File: config.mk
export PLATFORM = ihp-sg13g2
export DESIGN_NAME = led_blink_driver
export DESIGN_NICKNAME = d
export VERILOG_FILES = /design/src/rtl/led_drv_pkg.sv /design/src/rtl/led_pwm_dimmer.sv /design/src/rtl/led_blink_driver.sv
export SDC_FILE = /design/constraint.sdc
export NUM_CORES = 1
export LEC_CHECK = 0
export BUFFER_PORTS_ARGS = -buffer_cell sg13g2_buf_2
export CAP_MARGIN = 30
export CELL_PAD_IN_SITES_DETAIL_PLACEMENT = 1
export CELL_PAD_IN_SITES_GLOBAL_PLACEMENT = 1
export CORE_ASPECT_RATIO = 1.1
export CORE_MARGIN = 20
export CORE_UTILIZATION = 30
export DETAILED_ROUTE_END_ITERATION = 6
export HOLD_SLACK_MARGIN = 0.15
export PLACE_DENSITY_LB_ADDON = 0.12
export SYNTH_ARGS = -nofsm -noshare
export SYNTH_HDL_FRONTEND = slang
export SYNTH_HIERARCHICAL = 1
export SYNTH_SLANG_ARGS = --single-unit
File: constraint.sdc
create_clock -name clk -period 1.2 [get_ports clk]
set_input_delay 0.24 -clock clk [delete_from_list [all_inputs] [get_ports clk]]
set_output_delay 0.24 -clock clk [all_outputs]
set_load 0.02 [all_outputs]
File: src/rtl/led_drv_pkg.sv
// ---------------------------------------------------------------------------
// led_drv_pkg
// Shared definitions for the LED blink driver. It holds the command codes
// presented on i_cmd, the mode codes reported on o_mode, and the FSM state
// enum.
//
// It also provides two helpers that map an FSM state to its reported mode
// and to its "lit" condition. Both the top level and the optional
// dimmer path use them, so the decode lives in one place.
// ---------------------------------------------------------------------------
package led_drv_pkg;

    // Command codes carried on i_cmd
    typedef enum logic [1:0] {
        CMD_OFF    = 2'b00,
        CMD_ON     = 2'b01,
        CMD_BLINK  = 2'b10,
        CMD_TOGGLE = 2'b11
    } cmd_e;

    // Mode codes reported on o_mode
    localparam logic [1:0] MODE_OFF   = 2'b00;
    localparam logic [1:0] MODE_ON    = 2'b01;
    localparam logic [1:0] MODE_BLINK = 2'b10;

    // Width of the free-running PWM counter (16-cycle dimming period)
    localparam int PWM_BITS = 4;

    typedef enum logic [1:0] {
        S_OFF      = 2'b00,
        S_ON       = 2'b01,
        S_BLINK_HI = 2'b10,
        S_BLINK_LO = 2'b11
    } state_e;

    // Both blink phases report the same mode
    function automatic logic [1:0] state_mode(input state_e s);
        logic [1:0] m;
        case (s)
            S_ON:       m = MODE_ON;
            S_BLINK_HI: m = MODE_BLINK;
            S_BLINK_LO: m = MODE_BLINK;
            default:    m = MODE_OFF;
        endcase
        return m;
    endfunction

    // The LED is lit in the steady-on state and in the high blink phase
    function automatic logic state_lit(input state_e s);
        return (s == S_ON) || (s == S_BLINK_HI);
    endfunction

endpackage

File: src/rtl/led_pwm_dimmer.sv
// ---------------------------------------------------------------------------
// led_pwm_dimmer
// Brightness gate for the LED. A 16-cycle free-running counter is compared
// against i_duty. The registered output is high only while the LED should
// be lit and the counter is below the duty value. A duty of 0 keeps the LED
// dark; a duty of 15 lights it for 15 of every 16 cycles.
//
// i_duty is sampled every cycle and is not latched.
//
// Ports:
//   clk     in   system clock, rising edge
//   rst     in   synchronous active-high reset (clears counter and output)
//   i_duty  in   [3:0] brightness
//   i_lit   in   LED should be lit (from the driver FSM)
//   o_led   out  registered, dimmed LED drive
// ---------------------------------------------------------------------------
module led_pwm_dimmer
    import led_drv_pkg::*;
(
    input  logic                clk,
    input  logic                rst,
    input  logic [PWM_BITS-1:0] i_duty,
    input  logic                i_lit,
    output logic                o_led
);

    logic [PWM_BITS-1:0] r_pwm_cnt;
    logic                r_led;

    always_ff @(posedge clk) begin
        if (rst) begin
            r_pwm_cnt <= '0;
            r_led     <= 1'b0;
        end else begin
            // Wraps naturally at 16
            r_pwm_cnt <= r_pwm_cnt + PWM_BITS'(1);
            r_led     <= i_lit && (r_pwm_cnt < i_duty);
        end
    end

    assign o_led = r_led;

endmodule

File: src/rtl/led_blink_driver.sv
// ---------------------------------------------------------------------------
// led_blink_driver
// A command-driven LED controller with OFF, ON, BLINK and TOGGLE commands.
// Commands arrive as one-cycle strobes and are never back-pressured.
//
// In blink mode a half-period counter runs 0..BLINK_HALF-1. On the terminal
// count the FSM flips between the high and low phases. A command arriving
// on the terminal-count cycle takes priority over the phase flip.
//
// o_led and o_mode are registered from the current state. A command
// sampled at edge N therefore appears on the outputs after edge N+1.
//
// Optional feature (macro LED_BLINK_DRIVER_DIM_EN):
//   Adds input i_duty[3:0] and routes the lit condition through
//   led_pwm_dimmer for 16-step brightness control. Without the macro,
//   lit states drive o_led high continuously.
//
// Ports:
//   clk          in   system clock, rising edge
//   rst          in   synchronous active-high reset
//   i_cmd_valid  in   one-cycle command strobe
//   i_cmd        in   [1:0] 00 OFF, 01 ON, 10 BLINK, 11 TOGGLE
//   i_duty       in   [3:0] brightness (only with LED_BLINK_DRIVER_DIM_EN)
//   o_led        out  registered LED drive, 1 = lit
//   o_mode       out  [1:0] 00 OFF, 01 ON, 10 BLINK
//
// Parameters:
//   BLINK_HALF   clk cycles per blink half-period (min 2)
// ---------------------------------------------------------------------------
module led_blink_driver #(
    parameter int BLINK_HALF = 12500000
) (
    input  logic       clk,
    input  logic       rst,
    input  logic       i_cmd_valid,
    input  logic [1:0] i_cmd,
`ifdef LED_BLINK_DRIVER_DIM_EN
    input  logic [3:0] i_duty,
`endif
    output logic       o_led,
    output logic [1:0] o_mode
);

    import led_drv_pkg::*;

    localparam int            CW = (BLINK_HALF > 1) ? $clog2(BLINK_HALF) : 1;
    localparam logic [CW-1:0] TC = CW'(BLINK_HALF - 1);

    state_e        r_state;
    state_e        w_state_next;
    logic [CW-1:0] r_cnt;
    logic [CW-1:0] w_cnt_next;
    logic [1:0]    r_mode;
    logic          w_lit;

    // State, counter and mode registers
    always_ff @(posedge clk) begin
        if (rst) begin
            r_state <= S_OFF;
            r_cnt   <= '0;
            r_mode  <= MODE_OFF;
        end else begin
            r_state <= w_state_next;
            r_cnt   <= w_cnt_next;
            r_mode  <= state_mode(r_state);
        end
    end

    // Next-state logic. The phase progression is computed first. A valid
    // command then overrides it, which gives commands priority over a
    // coincident terminal count. The counter defaults to 0, so it holds at
    // 0 outside the blink states and clears on every command transition.
    always_comb begin
        w_state_next = r_state;
        w_cnt_next   = '0;

        case (r_state)
            S_BLINK_HI, S_BLINK_LO: begin
                if (r_cnt == TC) begin
                    w_state_next = (r_state == S_BLINK_HI) ? S_BLINK_LO : S_BLINK_HI;
                end else begin
                    w_cnt_next = r_cnt + CW'(1);
                end
            end
            default: ;
        endcase

        if (i_cmd_valid) begin
            case (i_cmd)
                CMD_OFF: begin
                    w_state_next = S_OFF;
                    w_cnt_next   = '0;
                end
                CMD_ON: begin
                    w_state_next = S_ON;
                    w_cnt_next   = '0;
                end
                CMD_BLINK: begin
                    // While already blinking, leave phase and counter alone
                    if (r_state == S_OFF || r_state == S_ON) begin
                        w_state_next = S_BLINK_HI;
                        w_cnt_next   = '0;
                    end
                end
                default: begin
                    // CMD_TOGGLE: only S_OFF turns on; ON and both blink
                    // phases turn off
                    w_state_next = (r_state == S_OFF) ? S_ON : S_OFF;
                    w_cnt_next   = '0;
                end
            endcase
        end
    end

    assign w_lit  = state_lit(r_state);
    assign o_mode = r_mode;

`ifdef LED_BLINK_DRIVER_DIM_EN
    // The dimmer's output register doubles as the LED output register,
    // so latency is unchanged
    led_pwm_dimmer u_pwm (
        .clk    (clk),
        .rst    (rst),
        .i_duty (i_duty),
        .i_lit  (w_lit),
        .o_led  (o_led)
    );
`else
    logic r_led;

    always_ff @(posedge clk) begin
        if (rst) begin
            r_led <= 1'b0;
        end else begin
            r_led <= w_lit;
        end
    end

    assign o_led = r_led;
`endif

endmodule
==> metrics.yaml <==
sta:
  timing.fmax_ghz: 0.889
  drv_fanout: 0
  finalCritPeriodShare_pct: 93.7
  rsz0062_at_grt: "true"
  max_slew.worst_pin.slew_ns: 0.247
  min_period_ns: 1.12
  slew_headroom_pct: 90.2
  fin_setup_tns_ns: 0
  slew_viol_final: 0
  skew_ns: 0.00658
  setup_viol: 0
  hold_viol: 0
cells_and_area:
  areaGrowthSynthToFinish_pct: 20.4
  final_util_pct: 37.7
  nNetsFinal: 207
  layout_commonest_cell: "tiehi"
  layout-drive-gt1-share_pct: 15.3
  diodes: 0
  mostFrequentLayoutCells: "tiehi (29), dfrbpq_1 (26), nor2_1 (25)"
worst_setup_path:
  worstPathMaxFanout: 8
  crit_path_end_kind: "register"
  worst_r2r_startpoint: "r_cnt[3]"
  required_ns: 1.31
  cp.arrival_ns: 1.23
  cp-start-kind: "register"
  worstSetupPathType: "reg -> reg"
  startpoint: "r_cnt[3]"
placement:
  gp_congestion: 0.453
  port_buffers: 7
  hpwl_um: 3310
clocking:
  cts_tree: "built"
  clkTransAtPathRegs_ns: 0.04
  clock-sinks: 29
  cts-buffers-inserted: 9
  root_buffer: "buf_4"
  clk_latency_ns: 0.22
  htree_levels: 3
  cts_buffer_depth: 2
logic_synthesis:
  ys_types: 27
  synthesis.area_um2: 2640
  netlist.area_leader.share_pct: 53.8
  avgSynthCellArea_um2: 18.3
  synth-seq-cells: 29
  synth-warning-count: 3
  yosysTopAreaCell: "dfrbpq_1"
  netlist_instances: 144
  synthTopCellsByArea: "dfrbpq_1 (54%), xnor2_1 (7.1%), nor2_1 (6.9%)"
  synth.yosys.seq_area_share_pct: 53.8
global_route:
  grt_usage_pct: 3.69
  grt_pass1_wl_um: 6980
  antenna_found_initial: 0
  grt_max_degree: 9
  overflow: 0
  grt_pass1_vias: 1140
drt:
  postRouteAntennaNets: 0
  avgRoutedWirePerCell_um: 21.1
  drtIter0Drc: 39
  viasPerCell: 5.11
  drtPass1Iterations: 4
  routed_wl_um: 4280
  wl_metal3_um: 1580
  drc: 0
  wl_metal2_um: 2700
  vias: 1037
  wl_metal4_um: 9
floorplanning:
  core_um2: 8440
  die_y_um: 138
  ios: 8
  num_rows: 25
  start_util_pct: 31.3
  die_x_um: 129
  taps: 0
  dieArea_um2: 17900
power_and_ir_drop:
  power.share.clock_pct: 27.6
  power.density_cell_area_nw_per_um2: 595
  p_sw_share_pct: 14.5
  internal-power_mw: 1.62
  ir_drop_uv: 3590
  p_switching_mw: 0.275
  pwr-share-seq_pct: 69.9
  p_leak_nw: 318
  p_comb_share_pct: 2.5
job:
  cap_viol_max_count: 0
status:
  status: "finished clean"
hold_path:
  hold_class: "in -> reg"
  min_from: "rst"
cell families after synthesis:
group           share of synthesized area (%)
compound gates                           1.72
buf+inv                                  3.51
simple gates                             27.4
mux                                     0.687
other cells                             0.275
xor+xnor                                 12.6
flops                                    53.8
critical path, stage by stage (launching register included):
cell      delay [ns]
dfrbpq_2        0.19
and4_2          0.22
nand4_1         0.15
buf_4           0.14
nor4_2          0.14
xnor2_1         0.12
nor2_1          0.04
cells in the mapped netlist:
master	count
a21oi_1	2
nand2b_2	1
buf_8	1
o21ai_1	3
nor3_1	5
buf_1	1
buf_2	1
buf_4	1
and2_1	3
nor2b_1	2
nand2b_1	3
mux2_1	1
nand2_1	7
xnor2_1	13
inv_1	7
xor2_1	10
nand3b_1	2
or4_1	1
and3_1	3
nand3_1	8
nor4_1	1
nand4_1	6
dfrbpq_1	29
tiehi	1
and4_1	3
nor4_2	4
nor2_1	25
registers in the layout, indices dropped and copies added (netlist names):
signal,flops
r_cnt,24
o_led,1
o_mode,2
r_state,2
stage by stage:
step           total power, mW  std cells  instance area [um2]  hold WS (ns)  setup slack [ns]
2_1_floorplan             1.36        172                 2840         0.281             0.149
3_3_place_gp              1.38        189                 2980         0.315            0.0299
3_5_place_dp              1.38        189                 2980         0.313            0.0336
4_1_cts                   1.91        201                 3130         0.155            0.0118
5_1_grt                   1.97        203                 3180         0.153          -0.00724
6_report                  1.89        203                 3180         0.163            0.0756
final timing paths:
path / slack (ns) / endpoint / cells past startpoint
min reg2reg: 0.32 / r_cnt[23] / 2
min: 0.16 / o_led / 2
max: 0.08 / r_cnt[21] / 6
max reg2reg: 0.08 / r_cnt[21] / 6
area by class of cell:
cell class / count / area [um2]
clock buffer: 9 / 131
clock inverter: 3 / 16.3
fill: 612 / 5260
inverter: 7 / 38.1
multi-input combinational: 103 / 1140
sequential: 29 / 1430
tie: 29 / 210
timing repair buffer: 23 / 214
timing repair:
| item | 4_1_cts | 5_1_grt |
|---|---|---|
| resized for setup | 0 | 7 |
| setup buffers | 0 | 1 |
| endpoints found under the setup margin | 0 | 13 |
| hold buffers | 0 | 1 |
| hold endpoints to repair | 0 | 1 |
layer usage:
layer / vias up / global-route usage, % / share of wire, %
Metal1: 595 / - / -
Metal2: 435 / 10.1 / 63
Metal3: 7 / 5.16 / 37
Metal4: 0 / 0 / 0.21
Metal5: - / 0 / 0
power by group through the flow:
stage	clock network, mW	registers [mW]	logic (mW)
floorplan	0	1.34	0.0266
global placement	0	1.34	0.0439
detailed placement	0	1.34	0.0443
CTS	0.548	1.32	0.0447
global route	0.595	1.32	0.0545
finish	0.523	1.32	0.0473
No activity file was read; power rests on OpenSTA's default activity.
